File: src/rtl/residue_arbiter_ctrl.sv
// Round-robin share of one serial MSB-first residue machine between two requesters; ack (LOAD) to res_valid = WIDTH+2 cycles.
// No queueing: requests seen only in IDLE, requester holds req/data until its ack pulse.
module residue_arbiter_ctrl #(
    parameter int WIDTH = 8,
    parameter int RES_W = 3
) (
    input  logic             clk,
    input  logic             reset,
    input  logic             req0,
    input  logic [WIDTH-1:0] data0,
    input  logic             req1,
    input  logic [WIDTH-1:0] data1,
    output logic             ack0,
    output logic             ack1,
    output logic             busy,
    output logic             res_valid,
    output logic [RES_W-1:0] res_data,
    output logic             res_id,
    output logic             mc_I,
    output logic             mc_reset,
    input  logic [RES_W-1:0] mc_mod
);

    localparam int CW = $clog2(WIDTH);

    typedef enum logic [1:0] {IDLE, LOAD, SHIFT, CAPT} state_t;

    state_t           state, state_n;
    logic [CW-1:0]    cnt, cnt_n;
    logic [WIDTH-1:0] word, word_n;
    logic             id, id_n;
    logic             last, last_n;
    logic             gnt_id;
    logic             ack0_n, ack1_n, busy_n, res_valid_n, res_id_n, mc_I_n, mc_reset_n;
    logic [RES_W-1:0] res_data_n;

    always_comb begin
        state_n     = state;
        cnt_n       = cnt;
        word_n      = word;
        id_n        = id;
        last_n      = last;
        gnt_id      = 1'b0;
        ack0_n      = 1'b0;
        ack1_n      = 1'b0;
        res_valid_n = 1'b0;
        res_data_n  = res_data;
        res_id_n    = res_id;
        mc_I_n      = 1'b0;
        mc_reset_n  = 1'b1;
        case (state)
            IDLE: begin
                if (req0 || req1) begin
                    // On a tie the side that was not served last wins.
                    gnt_id  = (req0 && req1) ? ~last : req1;
                    state_n = LOAD;
                    id_n    = gnt_id;
                    word_n  = gnt_id ? data1 : data0;
                    ack0_n  = ~gnt_id;
                    ack1_n  = gnt_id;
                    mc_I_n  = word_n[WIDTH-1];
                end
            end
            LOAD: begin
                state_n    = SHIFT;
                cnt_n      = '0;
                mc_reset_n = 1'b0;
                mc_I_n     = word[WIDTH-1];
            end
            SHIFT: begin
                if (cnt == CW'(WIDTH - 1)) begin
                    state_n = CAPT;
                end else begin
                    // Word shifts left so the next bit to present is always word[WIDTH-2].
                    cnt_n      = cnt + 1'b1;
                    word_n     = word << 1;
                    mc_reset_n = 1'b0;
                    mc_I_n     = word[WIDTH-2];
                end
            end
            CAPT: begin
                state_n     = IDLE;
                res_valid_n = 1'b1;
                res_data_n  = mc_mod;
                res_id_n    = id;
                last_n      = id;
            end
            default: state_n = IDLE;
        endcase
        busy_n = (state_n != IDLE);
    end

    always_ff @(posedge clk) begin
        if (reset) begin
            state     <= IDLE;
            cnt       <= '0;
            word      <= '0;
            id        <= 1'b0;
            last      <= 1'b1;
            ack0      <= 1'b0;
            ack1      <= 1'b0;
            busy      <= 1'b0;
            res_valid <= 1'b0;
            res_data  <= '0;
            res_id    <= 1'b0;
            mc_I      <= 1'b0;
            mc_reset  <= 1'b1;
        end else begin
            state     <= state_n;
            cnt       <= cnt_n;
            word      <= word_n;
            id        <= id_n;
            last      <= last_n;
            ack0      <= ack0_n;
            ack1      <= ack1_n;
            busy      <= busy_n;
            res_valid <= res_valid_n;
            res_data  <= res_data_n;
            res_id    <= res_id_n;
            mc_I      <= mc_I_n;
            mc_reset  <= mc_reset_n;
        end
    end

endmodule
File: config.mk
export PLATFORM = ihp-sg13g2
export DESIGN_NAME = residue_arbiter_ctrl
export DESIGN_NICKNAME = d
export VERILOG_FILES = /design/src/rtl/residue_arbiter_ctrl.sv
export SDC_FILE = /design/constraint.sdc
export NUM_CORES = 1
export LEC_CHECK = 0
export ABC_AREA = 1
export BUFFER_PORTS_ARGS = -buffer_cell sg13g2_buf_2
export CORE_AREA = 25 25 98 101
export DETAILED_ROUTE_END_ITERATION = 10
export DIE_AREA = 0 0 123 126
export PLACE_DENSITY = 0.75
export REMOVE_ABC_BUFFERS = 1
export SETUP_SLACK_MARGIN = 0.05
export SYNTH_ARGS = -nofsm -noshare
export SYNTH_HDL_FRONTEND = slang
export SYNTH_SLANG_ARGS = --single-unit
File: constraint.sdc
create_clock -name clk -period 0.8 [get_ports clk]
set_input_delay 0.16 -clock clk [delete_from_list [all_inputs] [get_ports clk]]
set_output_delay 0.16 -clock clk [all_outputs]
set_load 0.005 [all_outputs]
==> flow_metrics.tcl, run 1 <==
set metrics [dict create \
    synth.avg_cell_area_um2 13.3 \
    fillers 291 \
    r2r-end "word[2]$_SDFFE_PP0P_" \
    taps 0 \
    cts_hold_buffers 0 \
    cts.sinks 25 \
    vias_per_cell 4.38 \
    fin_cells 282 \
    maxCapViolCount 0 \
    drive_above_1_share_pct 27.0 \
    cp.required_ns 0.89 \
    core_area_mm2 0.00521 \
    ys_types 19 \
    syn_area_mm2 0.00252 \
    final_nets 304 \
    grt_pass1_wl_mm 7.84 \
    clock-root-buffer "buf_4" \
    min_period_ns 0.791 \
    cts_buffer_depth 2 \
    hp-class "primary input to register" \
    postRouteAntennaNets 0 \
    arrival_ns 0.88 \
    grt_use_total_pct 4.40 \
    r2r_slack_ns 0.009 \
    utilization_pct 64.6 \
    area_growth_pct 33.5 \
    crit_type "register to register" \
    max_freq_mhz 1260 \
    drv_fanout 0 \
    drt-metal2-wl_mm 2.83 \
    whs_ns 0.141 \
    vias 1236 \
    yosys_register_bits 25 \
    overflow 0 \
    cellPowerDensity_mw_per_mm2 837 \
    preCtsSetupSlack_ns -0.0864 \
    cp_max_fo 7 \
    htree_levels 2 \
    grt_max_degree 9 \
    rsz0062_at_grt "yes" \
    holdPathStages 3 \
    netlist_instances 190 \
    leakage_nw 130 \
    fin_ws_ns 0.00885 \
    grt_pass1_vias 1302 \
    slew_headroom_pct 95.2 \
    hold_path_end "res_data[2]$_SDFFE_PP0P_" \
    setup_viol 0 \
    antenna_found_initial 0 \
    port_buffers 32 \
    die_h_um 126 \
    metal4_wirelength_um 51 \
    slew_violations 0 \
    synth-warning-count 1 \
    die_w_um 123 \
    dp.cells 271 \
    cts_tree "built" \
    dr.pass1.iters 4 \
    post_drt_wl_per_cell_um 16.9 \
    start_kind "register" \
    numCtsBuffers 5 \
    drc 0 \
    r2r_cells 8 \
    hpwl_mm 3.95 \
    hold_viol 0 \
    tightest_slew_ns 0.120 \
    io_pins 33 \
    clock_latency_ns 0.19 \
    diodes 0 \
    drt-total-wl_mm 4.77 \
    vdd_drop_max_v 0.0103 \
    ys_seq_area_share_pct 48.6 \
    dr_wl_metal3_mm 1.89 \
    die-area_mm2 0.0155 \
    skew_ns 0.00780 \
    finalWeightedCongestion 0.499 \
    fin_total_pwr_mw 2.81 \
    hp-start "mc_mod[2]" \
    endpoint_kind "register" \
    initial_core_util_pct 48.4 \
    outcome "complete, no violations" \
    drt_iter0_drc 85 \
    fin_crit_sh_pct 98.9 \
    clk_pin_slew_ns 0.05 \
    rows 19 \
    r2r_start "state[0]$_SDFF_PP0_" \
]
## flip-flops by register name, indices dropped and copies added, names as in the netlist
| register | count |
|---|---|
| word | 8 |
| mc_I | 1 |
| res_valid | 1 |
| ack1 | 1 |
| res_data | 3 |
| res_id | 1 |
| mc_reset | 1 |
| last | 1 |
| id | 1 |
| ack0 | 1 |
| state | 2 |
| cnt | 3 |
| busy | 1 |
## metrics by stage
step / cell area, µm² / TNS, ns
after floorplan: 2620 / -0.402
after global placement: 3160 / -0.445
after detailed placement: 3160 / -0.608
after CTS: 3310 / 0
after global routing: 3360 / -0.730
final: 3360 / 0
## synth_stat cells
master / count / area share (%)
nor2_1: 23 / 6.6
nor2b_1: 8 / 2.9
nand3_1: 19 / 6.8
tiehi: 1 / 0.29
a21oi_1: 8 / 2.9
buf_4: 1 / 0.58
buf_1: 1 / 0.29
buf_8: 1 / 0.94
a21o_1: 1 / 0.50
buf_2: 3 / 1.1
o21ai_1: 6 / 2.2
nand2b_1: 3 / 1.1
inv_4: 2 / 0.86
nor3_1: 1 / 0.36
nand2_2: 4 / 1.7
inv_1: 29 / 6.3
nand3b_1: 2 / 1.0
dfrbpq_1: 25 / 49
nand2_1: 52 / 15
## cell families after synthesis
kind of cell	synth area share, %
DFF	48.6
buffers and inverters	10.0
and+or+nand+nor	35.5
AOI/OAI and AO/OA	5.55
other	0.288
## critical path: stages, from the launching register on
cell	delay, ns
dfrbpq_2	0.21
inv_4	0.04
nand2_2	0.06
inv_4	0.04
nand2_2	0.07
nand2_2	0.09
nand2_1	0.08
nor2_2	0.06
nor2_1	0.04
## power by group
part / internal (mW) / switching (mW) / total (mW)
Combinational: 0.211 / 0.250 / 0.460
Sequential: 1.81 / 0.0345 / 1.85
Clock: 0.242 / 0.263 / 0.505
## cells in the final DEF, fill, tap and decap left out, types with 7 or more instances in the layout
master / n
nor2_1: 16
nand2_1: 47
inv_1: 29
nor2_2: 7
nor2b_1: 7
buf_1: 24
nand3_1: 19
tiehi: 25
dfrbpq_1: 21
nand2_2: 9
buf_2: 40
## layer usage
layer / up-vias / global-route usage (%) / share of wire, %
Metal5: - / 0 / 0
Metal4: 0 / 0 / 1.1
Metal3: 8 / 6.49 / 40
Metal2: 471 / 11.8 / 59
Metal1: 757 / - / -
## worst max-delay path by stage
stage          cells after the start  slack, ns                   end                start
2_1_floorplan                      7      -0.06  word[1]$_SDFFE_PP0P_  state[1]$_SDFF_PP0_
3_3_place_gp                       9      -0.09  word[7]$_SDFFE_PP0P_                 req0
3_5_place_dp                       9      -0.09  word[7]$_SDFFE_PP0P_                 req0
4_1_cts                            5     0.0008  word[0]$_SDFFE_PP0P_  cnt[2]$_SDFFE_PP0P_
5_1_grt                            8      -0.08  word[4]$_SDFFE_PP0P_    last$_SDFFE_PP1P_
6_report                           8      0.009  word[2]$_SDFFE_PP0P_  state[0]$_SDFF_PP0_
## layout make-up
type                       instances  area [µm²]  share of cell area (%)
clock buffer                       5        72.6                    2.16
clock inverter                     3        16.3                   0.486
inverter                          31         185                    5.50
multi-input combinational        127        1100                    32.7
sequential                        25        1230                    36.6
tie                               25         181                    5.40
timing repair buffer              66         575                    17.1
## timing repair
action	CTS	global route
endpoints found under the setup margin	22	22
setup buffers	1	3
pin swaps	4	6
gates resized for setup	14	14
(Power assumes the default switching activity.)
==> inputs of run 2 (changes only) <==
REMOVE_ABC_BUFFERS = unset   (was 1)
==> run 2 against run 1 <==
The run now ends with negative setup slack unresolved. Utilization fell by 0.80 points. Clock-buffer cell count did not move. Die area did not move. Total power rose by 0.42%. Flip-flop and latch count did not move. Wire length rose by 4.0%. Clock skew fell by 0.0035 ns. Final cell count fell by 2.8%. Largest cell class unchanged. Highest routed layer unchanged.
==> flow_metrics.tcl, run 2 (synthesized netlist as in run 1, its figures left out) <==
set metrics [dict create \
    cellPowerDensity_mw_per_mm2 851 \
    cp.required_ns 0.88 \
    crit_type "register to register" \
    outcome "finished, violations left" \
    hp-class "primary input to register" \
    final_common_cell "nand2_1" \
    rsz0062_at_grt "yes" \
    setup_viol 7 \
    dr.pass1.iters 4 \
    grt_use_total_pct 4.51 \
    postRouteAntennaNets 0 \
    r2r_slack_ns -0.02 \
    grt_pass1_vias 1302 \
    fin_total_pwr_mw 2.83 \
    fillers 296 \
    preCtsSetupSlack_ns -0.0872 \
    slew_headroom_pct 93.2 \
    die-area_mm2 0.0155 \
    drv_fanout 0 \
    leakage_nw 132 \
    numCtsBuffers 5 \
    skew_ns 0.00431 \
    final_nets 296 \
    cts.sinks 25 \
    regMostFlops "word" \
    start_kind "register" \
    cts_buffer_depth 2 \
    vias_per_cell 4.77 \
    vias 1307 \
    taps 0 \
    max_freq_mhz 1210 \
    diodes 0 \
    antenna_found_initial 0 \
    hpwl_mm 4.00 \
    grt_pass1_wl_mm 7.93 \
    dpl_cell_area_mm2 0.00311 \
    overflow 0 \
    grt_max_degree 9 \
    clk_pin_slew_ns 0.04 \
    die_h_um 126 \
    vdd_drop_max_v 0.00819 \
    cts_hold_buffers 0 \
    reg_top3 "word x8, cnt x3, res_data x3" \
    initial_core_util_pct 48.4 \
    tightest_slew_ns 0.169 \
    htree_levels 2 \
    fin_area_mm2 0.00332 \
    hold_viol 0 \
    endpoint_kind "register" \
    clock-root-buffer "buf_4" \
    violations "negative setup slack" \
    slew_violations 0 \
    whs_ns 0.133 \
    most-common-layout-cells "nand2_1, buf_2, inv_1, tiehi, dfrbpq_1" \
    cts_tree "built" \
    fin_ws_ns -0.0247 \
    die_w_um 123 \
    port_buffers 32 \
    maxCapViolCount 0 \
    min_period_ns 0.825 \
    fin_crit_sh_pct 103 \
    drt_iter0_drc 70 \
    rows 19 \
    io_pins 33 \
    cp_max_fo 7 \
    clock_latency_ns 0.19 \
    arrival_ns 0.91 \
    drt-total-wl_mm 4.96 \
    core_area_mm2 0.00521 \
    largest_reg_flops 8 \
    finalWeightedCongestion 0.517 \
    utilization_pct 63.8 \
    drc 0 \
    area_growth_pct 31.8 \
    drive_above_1_share_pct 27.0 \
    post_drt_wl_per_cell_um 18.1 \
]
## run 2: routing by layer
layer | GRT usage [%] | routed length [µm] | vias to the layer above
Metal5 | 0 | 0 | -
Metal4 | 0 | 74 | 0
Metal3 | 6.63 | 2050 | 10
Metal2 | 12.1 | 2830 | 556
Metal1 | - | - | 741
## run 2: path summary, 6_finish.rpt
| check | start | endpoint | depth (start not counted) |
|---|---|---|---|
| max | state[0]$_SDFF_PP0_ | word[7]$_SDFFE_PP0P_ | 8 |
| max reg2reg | state[0]$_SDFF_PP0_ | word[7]$_SDFFE_PP0P_ | 8 |
| min reg2reg | cnt[2]$_SDFFE_PP0P_ | cnt[2]$_SDFFE_PP0P_ | 2 |
| min | mc_mod[2] | res_data[2]$_SDFFE_PP0P_ | 3 |
## run 2: where the power goes
part           internal, mW  total [mW]  switching (mW)
logic                 0.210       0.464           0.253
registers              1.81        1.85          0.0367
clock network         0.242       0.513           0.270
## run 2: what timing repair did
action / in CTS / in global routing
setup buffers: 3 / 3
gates resized for setup: 13 / 11
pin swaps: 11 / 2
gates cloned: 0 / 0
endpoints found under the setup margin: 18 / 22
## run 2: critical path, cell delays in order, from the launching register on
cell,delay [ns]
dfrbpq_2,0.21
inv_4,0.03
nand2_2,0.07
inv_4,0.04
nand2_2,0.08
nand2_2,0.10
nand2_1,0.08
nor2_2,0.06
nor2_1,0.03
## run 2: through the flow
stage               setup TNS [ns]  std cells
finish                     -0.0851        274
global route                -0.843        274
CTS                       -0.00901        272
detailed placement          -0.602        261
global placement            -0.451        261
floorplan                        0        214
## run 2: final cells by class
class / instances / area [µm²] / area share, %
flip-flops and latches: 25 / 1230 / 37.0
multi-input cells: 127 / 1100 / 33.2
repair buffers: 58 / 535 / 16.1
inverters: 31 / 181 / 5.46
tie cells: 25 / 181 / 5.46
clock buffers: 5 / 72.6 / 2.19
clock inverters: 3 / 16.3 / 0.492
==> inputs of run 3 (changes only) <==
BUFFER_PORTS_ARGS = unset   (was -buffer_cell sg13g2_buf_2)
CORE_AREA = 25 25 94 97   (was 25 25 98 101)
DIE_AREA = 0 0 119 122   (was 0 0 123 126)
DONT_BUFFER_PORTS = 1   (was unset)
PLACE_DENSITY = 0.74   (was 0.75)
==> run 3 against run 2 <==
Die area down 6.3%. Wire length up 3.7%. Setup slack worse by 0.024 ns. The flow still finishes with violations (negative setup slack). Critical endpoint is now word[3]$_SDFFE_PP0P_. Combinational power up 4.3%. Clock skew up 0.0077 ns. Total power down 3.5%. Maximum frequency down 2.8%. Sequential share of layout area up 2.5 points. Largest power group unchanged. Largest cell class unchanged. Critical path depth down 1.
==> flow_metrics.tcl, run 3 (synthesized netlist as in run 1, its figures left out) <==
set metrics [dict create \
    reg_top3 "word x8, cnt x3, res_data x3" \
    switching_share_pct 21.1 \
    dpl_cell_area_mm2 0.00280 \
    dr_wl_metal3_mm 1.93 \
    drv_fanout 0 \
    vias 1269 \
    routed.top_layer "Metal4" \
    cp_max_fo 5 \
    core_area_mm2 0.00464 \
    setup_viol 9 \
    grt_max_degree 11 \
    die_h_um 122 \
    hold_viol 0 \
    vdd_drop_max_v 0.0194 \
    io_pins 33 \
    largest_reg_flops 8 \
    fin_crit_sh_pct 106 \
    taps 0 \
    setup.worst_path.start "state[1]$_SDFF_PP0_" \
    cp.required_ns 0.89 \
    arrival_ns 0.94 \
    drt_iter0_drc 112 \
    min_period_ns 0.849 \
    cp_cell_sequence "nand2_2 > inv_4 > nand2_2 > buf_8 > nand3_1 > nand2_1 > nor2_2" \
    overflow 0 \
    max_freq_mhz 1180 \
    start_kind "register" \
    vias_per_cell 5.24 \
    endpoint_kind "register" \
    grt_pass1_wl_mm 7.65 \
    drc 0 \
    final_common_cell "nand2_1" \
    r2r_start "state[1]$_SDFF_PP0_" \
    crit_type "register to register" \
    grt_pass1_vias 1236 \
    hpwl_mm 3.74 \
    p_int_mw 2.15 \
    most-common-layout-cells "nand2_1, inv_1, tiehi, dfrbpq_1, nand3_1" \
    die-area_mm2 0.0145 \
    cellPowerDensity_mw_per_mm2 876 \
    cts.sinks 25 \
    skew_ns 0.0120 \
    clock_latency_ns 0.21 \
    tightest_slew_ns 0.167 \
    diodes 0 \
    slew_headroom_pct 93.3 \
    violations "negative setup slack" \
    postRouteAntennaNets 0 \
    clkPwrFrac_pct 14.7 \
    slew_violations 0 \
    port_buffers 0 \
    post_drt_wl_per_cell_um 21.2 \
    r2r-end "word[3]$_SDFFE_PP0P_" \
    pwr-share-seq_pct 67.5 \
    cts_tree "built" \
    rows 18 \
    dr.pass1.iters 4 \
    die_w_um 119 \
    antenna_found_initial 0 \
    outcome "finished, violations left" \
    rsz0062_at_grt "yes" \
    max_stage_delay_ns 0.24 \
    cts_buffer_depth 2 \
    htree_levels 2 \
    power_frac_comb_pct 17.8 \
    r2r_cells 7 \
    utilization_pct 67.1 \
    metal4_wirelength_um 257 \
    final_nets 264 \
    slowest_stage "dfrbpq_2" \
    regMostFlops "word" \
    grt_use_total_pct 4.82 \
    endpoint "word[3]$_SDFFE_PP0P_" \
    clock-root-buffer "buf_2" \
    hp-class "primary input to register" \
    fillers 238 \
    drive_above_1_share_pct 26.4 \
    leakage_nw 111 \
    drt-total-wl_mm 5.14 \
    r2r_slack_ns -0.05 \
    whs_ns 0.0485 \
    clk_pin_slew_ns 0.08 \
    initial_core_util_pct 54.3 \
    maxCapViolCount 0 \
    drt-metal2-wl_mm 2.95 \
    crit_top_cell "nand2_2" \
    fin_area_mm2 0.00311 \
    numCtsBuffers 5 \
    fin_ws_ns -0.0487 \
    area_growth_pct 23.6 \
    finalWeightedCongestion 0.547 \
    p_switching_mw 0.575 \
]
==> run 3: cell count changes in the layout (fill, tap and decap cells not counted), sizes merged <==
cell | previous run | this run
buf | 63 | 30
dlygate4sd3 | 0 | 1
==> run 3: worst min path at each step <==
stage	to	cells past startpoint	startpoint
after floorplan	res_data[0]$_SDFFE_PP0P_	2	mc_mod[0]
after CTS	res_id$_SDFFE_PP0P_	1	reset
after detailed placement	cnt[2]$_SDFFE_PP0P_	1	reset
final	res_data[2]$_SDFFE_PP0P_	2	mc_mod[2]
after global routing	res_data[2]$_SDFFE_PP0P_	2	mc_mod[2]
after global placement	res_id$_SDFFE_PP0P_	1	reset
==> run 3: worst max-delay path: cells and delay by family (launching register included) <==
kind	cells	cell delay, ns
AND/OR/NAND/NOR	5	0.35
flip-flops	1	0.24
buffers and inverters	2	0.15
==> run 3: repair_timing <==
action,in CTS,in global routing
endpoints found under the setup margin,19,21
gates resized for setup,18,30
setup buffers,3,3
pin swaps,8,9
endpoints found under the hold margin,6,6
==> run 3: area by class of cell <==
type                    count  area [µm²]  share of cell area [%]
clock buffers               5        45.4                    1.46
clock inverters             3        16.3                   0.524
inverters                  31         183                    5.89
multi-input cells         127        1160                    37.2
flip-flops and latches     25        1230                    39.6
tie cells                  25         181                    5.83
repair buffers             26         296                    9.50
==> run 3: routing by layer <==
metal / global-route usage [%] / up-vias
Metal5: 0 / -
Metal4: 0 / 0
Metal3: 6.79 / 40
Metal2: 13.4 / 559
Metal1: - / 670
==> run 3: power by group through the flow <==
stage / clock, mW / sequential [mW] / combinational, mW
after floorplan: 0 / 1.86 / 0.263
after global placement: 0 / 1.87 / 0.336
after detailed placement: 0 / 1.88 / 0.345
after CTS: 0.417 / 1.84 / 0.383
after global routing: 0.479 / 1.84 / 0.536
final: 0.402 / 1.84 / 0.484
==> run 3: metrics by stage <==
step / instances / TNS [ns] / power (mW) / setup slack (ns)
final: 242 / -0.250 / 2.73 / -0.0487
after CTS: 238 / -0.122 / 2.64 / -0.0226
after floorplan: 214 / 0 / 2.13 / 0.00936
after global routing: 242 / -0.955 / 2.86 / -0.112
after global placement: 227 / 0 / 2.21 / 0.00225
after detailed placement: 227 / -0.139 / 2.22 / -0.0301
